$ cat src/rtl/nos_dac_receiver_if.sv
// Stream-side bundle for nos_dac_receiver: serial NOS lines in, stereo word out.
// NOS_RX_STAT_EN adds the err_cnt status output.
interface nos_dac_receiver_if #(
  parameter int I2S_BITS = 32
);
  logic                    bck;
  logic                    data_l;
  logic                    data_r;
  logic                    le;
  logic [5:0]              data_bits;
  logic [2*I2S_BITS-1:0]   data;
  logic                    valid;
  logic [6:0]              frame_bcks;
  logic                    short_frame;
`ifdef NOS_RX_STAT_EN
  logic [15:0]             err_cnt;

  modport master (output bck, data_l, data_r, le, data_bits,
                  input  data, valid, frame_bcks, short_frame, err_cnt);
  modport slave  (input  bck, data_l, data_r, le, data_bits,
                  output data, valid, frame_bcks, short_frame, err_cnt);
`else
  modport master (output bck, data_l, data_r, le, data_bits,
                  input  data, valid, frame_bcks, short_frame);
  modport slave  (input  bck, data_l, data_r, le, data_bits,
                  output data, valid, frame_bcks, short_frame);
`endif
endinterface

$ cat src/rtl/nos_dac_receiver.sv
// Oversampling NOS serial receiver: deserializes L/R per le rise into a sign-extended stereo word.
// Optional NOS_RX_STAT_EN adds a saturating short-frame error counter (err_cnt).
module nos_dac_receiver #(
  parameter int I2S_BITS = 32
) (
  input  logic               clk,
  input  logic               reset,
  nos_dac_receiver_if.slave  bus
);
  localparam int W  = I2S_BITS;
  localparam int IW = $clog2(W);

  typedef enum logic {SYNC, RUN} state_t;

  state_t           r_state;
  logic [2:0]       r_bck_s, r_le_s;
  logic [1:0]       r_dl_s, r_dr_s;
  logic             r_dl, r_dr;
  logic             r_bck_rise, r_le_rise;
  logic [W-1:0]     r_sl, r_sr;
  logic [6:0]       r_cnt;
  logic [2*W-1:0]   r_data;
  logic             r_valid;
  logic [6:0]       r_frame_bcks;
  logic             r_short;

  logic [W-1:0]     w_sl_nxt, w_sr_nxt, w_ext_l, w_ext_r;
  logic [6:0]       w_cnt_nxt;
  logic [5:0]       w_nbits;
  logic [IW-1:0]    w_msb;
  logic             w_short;

  // Data lines take the same two-stage path as bck so they line up with the registered rise.
  always_ff @(posedge clk) begin
    if (reset) begin
      r_bck_s    <= '0;
      r_le_s     <= '0;
      r_dl_s     <= '0;
      r_dr_s     <= '0;
      r_dl       <= 1'b0;
      r_dr       <= 1'b0;
      r_bck_rise <= 1'b0;
      r_le_rise  <= 1'b0;
    end else begin
      r_bck_s    <= {r_bck_s[1:0], bus.bck};
      r_le_s     <= {r_le_s[1:0], bus.le};
      r_dl_s     <= {r_dl_s[0], bus.data_l};
      r_dr_s     <= {r_dr_s[0], bus.data_r};
      r_dl       <= r_dl_s[1];
      r_dr       <= r_dr_s[1];
      r_bck_rise <= r_bck_s[1] & ~r_bck_s[2];
      r_le_rise  <= r_le_s[1] & ~r_le_s[2];
    end
  end

  always_comb begin
    w_sl_nxt  = r_bck_rise ? {r_sl[W-2:0], r_dl} : r_sl;
    w_sr_nxt  = r_bck_rise ? {r_sr[W-2:0], r_dr} : r_sr;
    w_cnt_nxt = (r_bck_rise && r_cnt != 7'd127) ? r_cnt + 7'd1 : r_cnt;
    if (bus.data_bits < 6'd16)
      w_nbits = 6'd16;
    else if (bus.data_bits > 6'(W))
      w_nbits = 6'(W);
    else
      w_nbits = bus.data_bits;
    w_msb   = IW'(w_nbits - 6'd1);
    w_short = w_cnt_nxt < {1'b0, w_nbits};
    w_ext_l = '0;
    w_ext_r = '0;
    for (int i = 0; i < W; i++) begin
      w_ext_l[i] = (i < int'(w_nbits)) ? w_sl_nxt[i] : w_sl_nxt[w_msb];
      w_ext_r[i] = (i < int'(w_nbits)) ? w_sr_nxt[i] : w_sr_nxt[w_msb];
    end
  end

`ifdef NOS_RX_STAT_EN
  logic [15:0] r_err_cnt;
  always_ff @(posedge clk) begin
    if (reset)
      r_err_cnt <= '0;
    else if (r_le_rise && r_state == RUN && w_short && r_err_cnt != 16'hFFFF)
      r_err_cnt <= r_err_cnt + 16'd1;
  end
  assign bus.err_cnt = r_err_cnt;
`endif

  // A bck rise coincident with le is shifted and counted before the frame closes.
  always_ff @(posedge clk) begin
    if (reset) begin
      r_state      <= SYNC;
      r_sl         <= '0;
      r_sr         <= '0;
      r_cnt        <= '0;
      r_data       <= '0;
      r_valid      <= 1'b0;
      r_frame_bcks <= '0;
      r_short      <= 1'b0;
    end else begin
      r_valid <= 1'b0;
      if (r_bck_rise) begin
        r_sl  <= w_sl_nxt;
        r_sr  <= w_sr_nxt;
        r_cnt <= w_cnt_nxt;
      end
      if (r_le_rise) begin
        r_cnt <= '0;
        case (r_state)
          SYNC: begin
            r_sl    <= '0;
            r_sr    <= '0;
            r_state <= RUN;
          end
          RUN: begin
            r_data       <= {w_ext_l, w_ext_r};
            r_frame_bcks <= w_cnt_nxt;
            r_short      <= w_short;
            r_valid      <= 1'b1;
          end
          default: r_state <= SYNC;
        endcase
      end
    end
  end

  assign bus.data        = r_data;
  assign bus.valid       = r_valid;
  assign bus.frame_bcks  = r_frame_bcks;
  assign bus.short_frame = r_short;
endmodule

$ cat src/flat_wrapper.sv
// flat-port wrapper written by rule: the top's interface ports become plain ports
module nos_dac_receiver_flat 
#(
  parameter int I2S_BITS = 32
)
  (clk, reset, bus_bck, bus_data_l, bus_data_r, bus_le, bus_data_bits, bus_data, bus_valid, bus_frame_bcks, bus_short_frame);
  nos_dac_receiver_if #(.I2S_BITS(I2S_BITS)) bus_i ();
  input  logic clk;
  input  logic reset;
  input wire logic [$bits(bus_i.bck)-1:0] bus_bck;
  input wire logic [$bits(bus_i.data_l)-1:0] bus_data_l;
  input wire logic [$bits(bus_i.data_r)-1:0] bus_data_r;
  input wire logic [$bits(bus_i.le)-1:0] bus_le;
  input wire logic [$bits(bus_i.data_bits)-1:0] bus_data_bits;
  output wire logic [$bits(bus_i.data)-1:0] bus_data;
  output wire logic [$bits(bus_i.valid)-1:0] bus_valid;
  output wire logic [$bits(bus_i.frame_bcks)-1:0] bus_frame_bcks;
  output wire logic [$bits(bus_i.short_frame)-1:0] bus_short_frame;
  assign bus_i.bck = bus_bck;
  assign bus_i.data_l = bus_data_l;
  assign bus_i.data_r = bus_data_r;
  assign bus_i.le = bus_le;
  assign bus_i.data_bits = bus_data_bits;
  assign bus_data = bus_i.data;
  assign bus_valid = bus_i.valid;
  assign bus_frame_bcks = bus_i.frame_bcks;
  assign bus_short_frame = bus_i.short_frame;
  nos_dac_receiver #(.I2S_BITS(I2S_BITS)) u_core (.clk(clk), .reset(reset), .bus(bus_i));
endmodule
$ cat config.mk
export PLATFORM = ihp-sg13g2
export DESIGN_NAME = nos_dac_receiver_flat
export DESIGN_NICKNAME = d
export VERILOG_FILES = /design/src/rtl/nos_dac_receiver_if.sv /design/src/rtl/nos_dac_receiver.sv /design/src/flat_wrapper.sv
export SDC_FILE = /design/constraint.sdc
export NUM_CORES = 1
export LEC_CHECK = 0
export BUFFER_PORTS_ARGS = -buffer_cell sg13g2_buf_1
export CAP_MARGIN = 20
export CORE_ASPECT_RATIO = 1.1
export CORE_MARGIN = 30
export CORE_UTILIZATION = 23
export CTS_CLUSTER_DIAMETER = 100
export DETAILED_ROUTE_END_ITERATION = 6
export PLACE_DENSITY_LB_ADDON = 0.05
export SYNTH_ARGS = -nofsm -noshare
export SYNTH_HDL_FRONTEND = slang
export SYNTH_SLANG_ARGS = --single-unit
$ cat constraint.sdc
create_clock -name clk -period 2.6 [get_ports clk]
set_input_delay 0.52 -clock clk [delete_from_list [all_inputs] [get_ports clk]]
set_output_delay 0.52 -clock clk [all_outputs]
set_load 0.005 [all_outputs]
==> results of run 1 <==
==> logic make-up (layout without fill, tap and decap cells) <==
group           count (synthesis)  count (layout)  share of synthesized area (%)
simple gates                  357             357                          21.50
other cells                     1             159                        0.04949
xor+xnor                        2               2                         0.1980
mux                            59              59                          7.596
flops                         159             159                          53.11
buf+inv                        74             229                          6.582
compound gates                156             156                          10.96
==> report_power, final <==
part           total (mW)  internal, mW  switching [mW]
combinational       0.196        0.0592           0.137
sequential           3.33          3.33         0.00374
clock                2.69          1.83           0.863
==> final timing paths <==
kind,endpoint,startpoint,depth (start not counted)
worst min register to register,u_core.r_bck_rise,u_core.r_bck_s[2],1
worst max-delay path,u_core.bus.data[31],u_core.r_bck_rise,9
worst max register to register,u_core.bus.data[31],u_core.r_bck_rise,9
worst min-delay path,u_core.r_bck_rise,u_core.r_bck_s[2],1
==> cell type report <==
class	count	share of cell area [%]
Clock buffer	49	8.505
Multi-Input combinational cell	574	33.38
Tie cell	159	6.525
Inverter	9	0.3180
Timing Repair Buffer	170	7.192
Clock inverter	1	0.03078
Sequential cell	159	44.04
==> layer usage <==
metal	vias to the layer above	wire length (um)	share of wire, %	global-route usage, %
Metal1	3385	-	-	-
Metal2	2745	18850	52	11.58
Metal3	37	16820	47	8.394
Metal4	2	359	1.0	0.03890
Metal5	-	19	0.053	0
==> critical path, stage by stage, from the launching register on <==
cell and delay (ns):
dfrbpq_1 0.28, buf_1 0.21, buf_4 0.17, mux2_2 0.22, a221oi_1 0.15, nand4_1 0.13
a221oi_1 0.22, nor4_2 0.08, buf_1 0.21, a21o_1 0.16
==> layout by cell type (no fill, tap or decap), drive strengths merged <==
master	count
mux2	57
nand4	3
dfrbpq	159
nand2b	8
a21o	19
or3	3
nor2b	28
mux4	2
nor3	47
a221oi	19
tiehi	159
nor4	2
a21oi	63
or4	1
buf	219
a22oi	8
or2	11
o21ai	47
and3	6
and4	4
nand3b	17
xnor2	2
nor2	112
nand3	12
nand2	30
and2	73
inv	10
==> registers in the layout, summed over array words and instances (netlist names) <==
signal,flops
u_core.bus.data,64
u_core.r_sl,32
u_core.r_sr,32
u_core.bus.frame_bcks,7
u_core.r_cnt,7
u_core.r_bck_s,3
u_core.r_le_s,3
u_core.r_dl_s,2
u_core.r_dr_s,2
u_core.bus.short_frame,1
u_core.bus.valid,1
u_core.r_bck_rise,1
u_core.r_dl,1
u_core.r_dr,1
u_core.r_le_rise,1
u_core.r_state,1
==> per-stage QoR <==
stage               setup slack, ns  power, mW  std cells
floorplan                    0.9625      3.520        966
CTS                          0.5801      6.294       1121
global placement             0.2978      3.561       1071
global route                 0.4487      6.431       1121
detailed placement           0.3098      3.560       1071
finish                       0.6479      6.219       1121
==> results.sh, run 1 <==
export IMPL_die_area_um2=97700
export IMPL_grt_antenna_before_repair=0
export IMPL_slew_limit_headroom_pct=77.32
export IMPL_num_io_pins=85
export IMPL_cts_hold_repair_buffers=0
export IMPL_postCtsResizedCells=0
export IMPL_outcome="finished with violations"
export IMPL_criticalPathCategory="reg -> reg"
export IMPL_clock_latency_ns=0.38
export IMPL_dr_first_iter_drc_count=226
export IMPL_p_leak_nw=2931
export IMPL_post_cts_setup_buffer_count=0
export IMPL_synth_top_cell_by_area="dfrbpq_1"
export IMPL_dpl_instance_area_um2=16180
export IMPL_yosysTopAreaCellShare_pct=53.11
export IMPL_max_clock_path_buffers=3
export IMPL_yosysSeqAreaShare_pct=53.11
export IMPL_num_antenna_cells=0
export IMPL_rsz0062_at_grt="no"
export IMPL_postSynthRegisterBits=159
export IMPL_vias_in_the_first_global_route=6861
export IMPL_synth_top_cells_by_area="dfrbpq_1 (53%), mux2_1 (6.8%), nor2_1 (5.5%)"
export IMPL_die_height_um=324.8
export IMPL_final_min_period_over_clock_period_pct=75.08
export IMPL_detail_route_vias_per_cell=5.503
export IMPL_fin_worst_skew_ns=0.005779
export IMPL_worst_slew_pin_slew_ns=0.5686
export IMPL_detailed_place_hpwl_mm=27.79
export IMPL_timing_max_cap_violations=0
export IMPL_synth_instances=808
export IMPL_via_count=6169
export IMPL_tritoncts="built"
export IMPL_number_of_max_fanout_violations_in_the_final_report=1
export IMPL_timing_hold_worst_class="reg -> reg"
export IMPL_grtUsageTotal_pct=4.935
export IMPL_setup_reg_to_reg_worst_slack_ns=0.65
export IMPL_predominant_post_synthesis_flop_cell="dfrbpq_1"
export IMPL_final_core_utilization_pct=27.79
export IMPL_avgRoutedWirePerCell_um=32.16
export IMPL_multi_input_comb_area_um2=5904
export IMPL_register_area_um2=7789
export IMPL_drt_pre_antenna_iters=4
export IMPL_maxClockFrequency_ghz=0.5123
export IMPL_clk_pin_slew_ns=0.03
export IMPL_n_tap_cell=0
export IMPL_die_width_um=300.8
export IMPL_fin_nets=1134
export IMPL_pwr_density_cell_nw_per_um2=351.7
export IMPL_num_rows=70
export IMPL_required_time_of_the_worst_setup_path_ns=2.86
export IMPL_yosys_warnings=1
export IMPL_clock_sinks=159
export IMPL_post_synth_num_cell_types=41
export IMPL_finalWirelength_mm=36.05
export IMPL_cts_buffers_inserted=49
export IMPL_synth_area_um2=14670
export IMPL_synth_top_cells_by_count="dfrbpq_1 (159), nor2_1 (111), and2_1 (73)"
export IMPL_timing_max_transition_violations_final=0
export IMPL_drive_gt1_share_pct=6.512
export IMPL_io_buffer_count=84
export IMPL_final_setup_tns_ns=0
export IMPL_max_vdd_ir_drop_uv=2958
export IMPL_cts_root_buf="buf_8"
export IMPL_floorplan_initialDensity_pct=23.05
export IMPL_violations="max-fanout violations"
export IMPL_grt_pass1_wl_mm=53.38
export IMPL_setup_worst_path_end_class="flop"
export IMPL_drc_errors=0
export IMPL_htree_num_levels=5
export IMPL_gpl_final_weighted_congestion=0.4847
export IMPL_layout_cell_area_non_filler_um2=17690
export IMPL_synth_most_common_cell="dfrbpq_1"
export IMPL_area_growth_synth_to_final_pct=20.59
export IMPL_period_minus_slack_ns=1.952
export IMPL_synth_avg_cell_area_um2=18.15
export IMPL_finalHoldWorstSlack_ns=0.2245
export IMPL_fillerInstances=4391
export IMPL_crit_arrival_ns=2.21
export IMPL_ant_nets=0
export IMPL_grt_max_degree=17
export IMPL_timing_critical_path_fanout_max=8
export IMPL_grt_ovfl_total=0
export IMPL_worst_setup_path_start_kind="flop"
export IMPL_core_area_um2=63630
export IMPL_finalSetupViolations=0
export IMPL_final_hold_violation_count=0
Power figures use the tool's default switching activity.
==> run 2: changes to the inputs <==
ABC_AREA = 1   (was unset)
clock period = 1.7 ns   (was 2.6 ns; I/O delays follow)
==> run 2 against run 1 <==
  * The flow still finishes with violations (max-fanout violations)
  * Critical path depth grew 4
  * Wire length shrank 5.8%
  * Non-clock buffer count grew 106
  * Count of clock-buffer cells in the layout is the same
  * Via count grew 6.4%
  * Die area shrank 4.3%
  * Final cell count grew 16%
  * Combinational power grew to 2.5 times the previous value
  * Flip-flop and latch count is the same
  * First-iteration DRC count shrank 24%
  * Largest power group unchanged
==> results.sh, run 2 <==
export IMPL_post_synth_num_cell_types=27
export IMPL_predominant_post_synthesis_flop_cell="dfrbpq_1"
export IMPL_cts_buffers_inserted=49
export IMPL_drive_gt1_share_pct=10.79
export IMPL_synth_avg_cell_area_um2=15.94
export IMPL_htree_num_levels=5
export IMPL_power_frac_clock_pct=42.1
export IMPL_pwr_density_cell_nw_per_um2=530.1
export IMPL_timing_critical_path_slowest_cell_delay_ns=0.22
export IMPL_synth_area_um2=13880
export IMPL_critical_path_most_common_cell="buf_1"
export IMPL_postSynthRegisterBits=159
export IMPL_yosysTopAreaCellShare_pct=56.10
export IMPL_detailed_place_hpwl_mm=27.36
export IMPL_final_setup_tns_ns=0
export IMPL_required_time_of_the_worst_setup_path_ns=1.95
export IMPL_worstPathCellList="buf_1, buf_1, o21ai_1, nand2_1, o21ai_1, nand2_1, nand3_1, nand3_1, buf_4, buf_1, nand4_1, nand2_2, a21oi_2"
export IMPL_p_leak_nw=2674
export IMPL_dr_first_iter_drc_count=172
export IMPL_critPathBufInv=4
export IMPL_num_antenna_cells=0
export IMPL_post_place_worst_slack_ns=-0.1366
export IMPL_synth_top_cell_by_area="dfrbpq_1"
export IMPL_num_rows=68
export IMPL_wl_metal2_mm=18.67
export IMPL_timing_hold_worst_class="in -> reg"
export IMPL_clock_sinks=159
export IMPL_final_common_cell="buf_1"
export IMPL_synth_top_cells_by_count="dfrbpq_1 (159), o21ai_1 (121), nand2_1 (114)"
export IMPL_period_minus_slack_ns=1.512
export IMPL_drt_pre_antenna_iters=4
export IMPL_detail_route_vias_per_cell=5.060
export IMPL_stdcell_count=1297
export IMPL_timing_max_cap_violations=0
export IMPL_number_of_max_fanout_violations_in_the_final_report=1
export IMPL_max_clock_path_buffers=3
export IMPL_final_core_utilization_pct=30.62
export IMPL_n_tap_cell=0
export IMPL_worst_slew_pin_slew_ns=0.8276
export IMPL_io_buffer_count=84
export IMPL_finalHoldWorstSlack_ns=0.1095
export IMPL_floorplan_initialDensity_pct=23.11
export IMPL_crit_family="buffers and inverters"
export IMPL_cts_root_buf="buf_8"
export IMPL_fillerInstances=4111
export IMPL_final_min_period_over_clock_period_pct=88.97
export IMPL_finalWirelength_mm=33.97
export IMPL_area_growth_synth_to_final_pct=32.50
export IMPL_grt_max_degree=17
export IMPL_setup_worst_path_end_class="flop"
export IMPL_grt_pass1_wl_mm=50.74
export IMPL_grt_ovfl_total=0
export IMPL_die_width_um=294.3
export IMPL_crit_arrival_ns=1.76
export IMPL_yosys_warnings=1
export IMPL_flip_flop_count_of_the_largest_register_after_layout=64
export IMPL_final_hold_violation_count=0
export IMPL_criticalPathCategory="reg -> reg"
export IMPL_routed_wl_metal4_um=84
export IMPL_timing_max_transition_violations_final=0
export IMPL_multi_input_comb_area_um2=5140
export IMPL_grt_antenna_before_repair=0
export IMPL_clk_pin_slew_ns=0.03
export IMPL_vias_in_the_first_global_route=7046
export IMPL_fin_worst_skew_ns=0.006367
export IMPL_slew_limit_headroom_pct=66.99
export IMPL_switching_share_pct=16.66
export IMPL_most_frequent_cells_in_the_layout="buf_1 (221), tiehi (159), dfrbpq_1 (158), o21ai_1 (121), nand2_1 (114)"
export IMPL_worst_setup_path_start_kind="flop"
export IMPL_p_int_mw=8.124
export IMPL_finalSetupViolations=0
export IMPL_die_area_um2=93480
export IMPL_fin_total_pwr_mw=9.751
export IMPL_fin_nets=1310
export IMPL_maxClockFrequency_ghz=0.6612
export IMPL_synth_instances=871
export IMPL_synth_top_cells_by_area="dfrbpq_1 (56%), o21ai_1 (7.9%), a21oi_1 (6.3%)"
export IMPL_via_count=6563
export IMPL_grtUsageTotal_pct=4.882
export IMPL_wl_metal3_mm=15.18
export IMPL_violations="max-fanout violations"
export IMPL_avgRoutedWirePerCell_um=26.19
export IMPL_tritoncts="built"
export IMPL_cts_hold_repair_buffers=0
export IMPL_placed_cells_incl_taps=1246
export IMPL_yosysSeqAreaShare_pct=56.10
export IMPL_setup_slack_ns=0.1876
export IMPL_die_height_um=317.7
export IMPL_register_area_um2=7791
export IMPL_max_vdd_ir_drop_uv=6409
export IMPL_outcome="finished with violations"
export IMPL_drc_errors=0
export IMPL_num_io_pins=85
export IMPL_clock_latency_ns=0.38
export IMPL_synth_most_common_cell="dfrbpq_1"
export IMPL_switching_power_mw=1.624
export IMPL_ant_nets=0
export IMPL_worst_path_max_delay_cell="dfrbpq_2"
export IMPL_gpl_final_weighted_congestion=0.4886
export IMPL_layout_cell_area_non_filler_um2=18400
export IMPL_power_frac_seq_pct=52.8
export IMPL_rsz0062_at_grt="no"
export IMPL_core_area_um2=60090
export IMPL_dpl_instance_area_um2=16850
export IMPL_power_share_combinational_pct=5.1
export IMPL_timing_critical_path_fanout_max=8
-- run 2: cell count changes in the layout (fill, tap and decap cells not counted), moves of 50 or more --
cell and change:
inv_1 +50, and2_1 -70, buf_1 +58, nand2_1 +85
o21ai_1 +74, mux2_1 -55
-- run 2: path summary, 6_finish.rpt --
check | cells past startpoint | start | endpoint | slack (ns)
worst max-delay path | 13 | u_core.r_bck_rise | u_core.bus.data[55] | 0.19
worst min-delay path | 2 | bus_bck | u_core.r_bck_s[0] | 0.11
worst max register to register | 13 | u_core.r_bck_rise | u_core.bus.data[55] | 0.19
worst min register to register | 1 | u_core.r_le_s[2] | u_core.r_le_rise | 0.23
-- run 2: cell type report --
class	instances	share of cell area (%)
Clock buffer	49	8.176
Timing Repair Buffer	276	13.44
Clock inverter	1	0.02959
Multi-Input combinational cell	594	27.94
Sequential cell	159	42.35
Tie cell	159	6.273
Inverter	59	1.785
-- run 2: what timing repair did --
| item | 4_1_cts | 5_1_grt |
|---|---|---|
| resized for setup | 0 | 7 |
| setup buffers | 0 | 1 |
| setup endpoints to repair | 0 | 22 |
-- run 2: power groups by stage --
| stage | clock network, mW | registers, mW | logic, mW |
|---|---|---|---|
| after floorplan | 0 | 5.19 | 0.294 |
| after global placement | 0 | 5.19 | 0.504 |
| after detailed placement | 0 | 5.19 | 0.500 |
| after CTS | 4.22 | 5.15 | 0.502 |
| after global routing | 4.39 | 5.15 | 0.564 |
| final | 4.10 | 5.15 | 0.498 |
-- run 2: logic make-up after synthesis --
group	synth area share, %
AND/OR/NAND/NOR	21.33
AO/OA/AOI/OAI	15.35
flip-flops	56.10
buffers and inverters	6.848
XOR/XNOR	0.3136
other	0.05227
-- run 2: per-layer routing --
metal	part of all wire (%)	global-route usage, %	vias up
Metal1	-	-	3680
Metal2	55	11.79	2846
Metal3	45	8.064	32
Metal4	0.25	0	5
Metal5	0.11	0	-
==> run 3: changes to the inputs <==
ABC_AREA = unset   (was 1)
CORE_ASPECT_RATIO = 1.5   (was 1.1)
HOLD_SLACK_MARGIN = 0.12   (was unset)
==> run 3 against run 2 <==
  * Via count is 5.5% lower
  * The run still ends with max-fanout violations unresolved
  * Design area grew 2.7%
  * Clock power increased by 39%
  * Global-route usage rose by 0.11 points
  * Sequential share of layout area decreased by 1.1 points
  * Count of clock-buffer cells in the layout unchanged
  * Fmax shrank 1.6%
  * Register-to-register slack worse by 0.03 ns
  * Flip-flop and latch count did not move
==> results.sh, run 3 (synthesis results as in run 1) <==
export IMPL_setup_slack_ns=0.1623
export IMPL_num_rows=81
export IMPL_outcome="finished with violations"
export IMPL_io_buffer_count=84
export IMPL_finalWirelength_mm=35.85
export IMPL_grtUsageTotal_pct=4.988
export IMPL_max_vdd_ir_drop_uv=6490
export IMPL_power_share_combinational_pct=3.0
export IMPL_final_setup_tns_ns=0
export IMPL_placed_cells_incl_taps=1107
export IMPL_post_place_worst_slack_ns=-0.08494
export IMPL_ant_nets=0
export IMPL_vias_in_the_first_global_route=6917
export IMPL_die_area_um2=98290
export IMPL_clock_latency_ns=0.30
export IMPL_dr_first_iter_drc_count=249
export IMPL_slew_limit_headroom_pct=89.12
export IMPL_wl_metal2_mm=20.05
export IMPL_final_common_cell="buf_1"
export IMPL_switching_share_pct=15.76
export IMPL_critical_path_reg2reg_startpoint="u_core.r_bck_rise"
export IMPL_p_int_mw=9.388
export IMPL_fillerInstances=4269
export IMPL_wl_metal3_mm=15.61
export IMPL_stdcell_count=1157
export IMPL_finalSetupViolations=0
export IMPL_timing_max_cap_violations=0
export IMPL_worst_setup_path_start_kind="flop"
export IMPL_setup_worst_path_end_class="flop"
export IMPL_worst_path_max_delay_cell="mux2_1"
export IMPL_most_frequent_cells_in_the_layout="buf_1 (164), tiehi (159), dfrbpq_1 (158), nor2_1 (111), and2_1 (73)"
export IMPL_num_io_pins=85
export IMPL_worstPathCellList="buf_1, mux2_1, a21oi_1, a22oi_1, a21o_1, a221oi_1, buf_8, a221oi_1"
export IMPL_fin_nets=1170
export IMPL_final_min_period_over_clock_period_pct=90.45
export IMPL_floorplan_initialDensity_pct=23.26
export IMPL_power_frac_seq_pct=45.8
export IMPL_die_width_um=266.2
export IMPL_hp_start="bus_data_l"
export IMPL_htree_num_levels=5
export IMPL_area_growth_synth_to_final_pct=28.76
export IMPL_routed_wl_metal4_um=194
export IMPL_tritoncts="built"
export IMPL_crit_arrival_ns=1.70
export IMPL_dpl_instance_area_um2=16650
export IMPL_grt_pass1_wl_mm=53.25
export IMPL_clock_sinks=159
export IMPL_required_time_of_the_worst_setup_path_ns=1.86
export IMPL_timing_critical_path_fanout_max=8
export IMPL_grt_max_degree=17
export IMPL_post_cts_setup_buffer_count=0
export IMPL_period_minus_slack_ns=1.538
export IMPL_drc_errors=0
export IMPL_grt_ovfl_total=0
export IMPL_worst_slew_pin_slew_ns=0.2729
export IMPL_number_of_max_fanout_violations_in_the_final_report=1
export IMPL_detail_route_vias_per_cell=5.361
export IMPL_layout_cell_area_non_filler_um2=18880
export IMPL_die_height_um=369.3
export IMPL_cts_buffers_inserted=49
export IMPL_num_antenna_cells=0
export IMPL_clk_pin_slew_ns=0.02
export IMPL_via_count=6203
export IMPL_switching_power_mw=1.757
export IMPL_max_clock_path_buffers=3
export IMPL_final_hold_violation_count=0
export IMPL_cts_root_buf="buf_16"
export IMPL_finalHoldWorstSlack_ns=0.1903
export IMPL_critical_path_most_common_cell="a221oi_1"
export IMPL_gpl_final_weighted_congestion=0.4916
export IMPL_drive_gt1_share_pct=9.421
export IMPL_rsz0062_at_grt="no"
export IMPL_critical_path_startpoint="u_core.r_bck_rise"
export IMPL_maxClockFrequency_ghz=0.6503
export IMPL_detailed_place_hpwl_mm=28.50
export IMPL_drt_pre_antenna_iters=4
export IMPL_flip_flop_count_of_the_largest_register_after_layout=64
export IMPL_criticalPathCategory="reg -> reg"
export IMPL_violations="max-fanout violations"
export IMPL_avgRoutedWirePerCell_um=30.99
export IMPL_p_leak_nw=2850
export IMPL_n_tap_cell=0
export IMPL_grt_antenna_before_repair=0
export IMPL_power_frac_clock_pct=51.2
export IMPL_timing_hold_worst_class="in -> reg"
export IMPL_pwr_density_cell_nw_per_um2=590.3
export IMPL_fin_worst_skew_ns=0.006923
export IMPL_timing_max_transition_violations_final=0
export IMPL_core_area_um2=63050
export IMPL_timing_critical_path_slowest_cell_delay_ns=0.25
[run 3: what timing repair did]
action                                  in CTS  in global routing
hold buffers                                 0                  0
resized for setup                            0                  3
hold endpoints to repair                     0                  0
endpoints found under the setup margin       0                 20
[run 3: critical path: cells and delay by family (launching register included)]
family | cells | cell delay [ns]
compound gates | 5 | 0.60
buf+inv | 2 | 0.31
mux | 1 | 0.25
flops | 1 | 0.23
[run 3: path summary, 6_finish.rpt]
path,to,slack (ns),cells after the start
max reg2reg,u_core.bus.data[55],0.16,8
min,u_core.r_dl_s[0],0.19,2
min reg2reg,u_core.r_le_rise,0.22,1
max,u_core.bus.data[55],0.16,8
[run 3: cell type report]
| class | count | area [um^2] | share of cell area (%) |
|---|---|---|---|
| clock buffer | 49 | 2223 | 11.77 |
| clock inverter | 1 | 5.443 | 0.02882 |
| inverter | 9 | 56.25 | 0.2978 |
| multi-input combinational | 574 | 5904 | 31.26 |
| sequential | 159 | 7791 | 41.26 |
| tie | 159 | 1154 | 6.111 |
| timing repair buffer | 206 | 1751 | 9.272 |
[run 3: power by group through the flow]
| stage | Sequential (mW) | Clock, mW | Combinational, mW |
|---|---|---|---|
| floorplan | 5.14 | 0 | 0.247 |
| global placement | 5.14 | 0 | 0.342 |
| detailed placement | 5.14 | 0 | 0.337 |
| CTS | 5.10 | 5.81 | 0.339 |
| global route | 5.10 | 5.98 | 0.379 |
| finish | 5.10 | 5.71 | 0.334 |
[run 3: layer usage]
layer / up-vias / global-route usage [%] / part of all wire, %
Metal2: 2713 / 12.32 / 56
Metal5: - / 0 / 0
Metal1: 3466 / - / -
Metal4: 0 / 0 / 0.54
Metal3: 24 / 8.017 / 44
[run 3: metrics by stage]
step	power [mW]	utilization (%)
floorplan	5.383	-
global placement	5.480	26.41
detailed placement	5.476	26.41
CTS	11.25	29.94
global route	11.46	29.95
finish	11.15	29.95
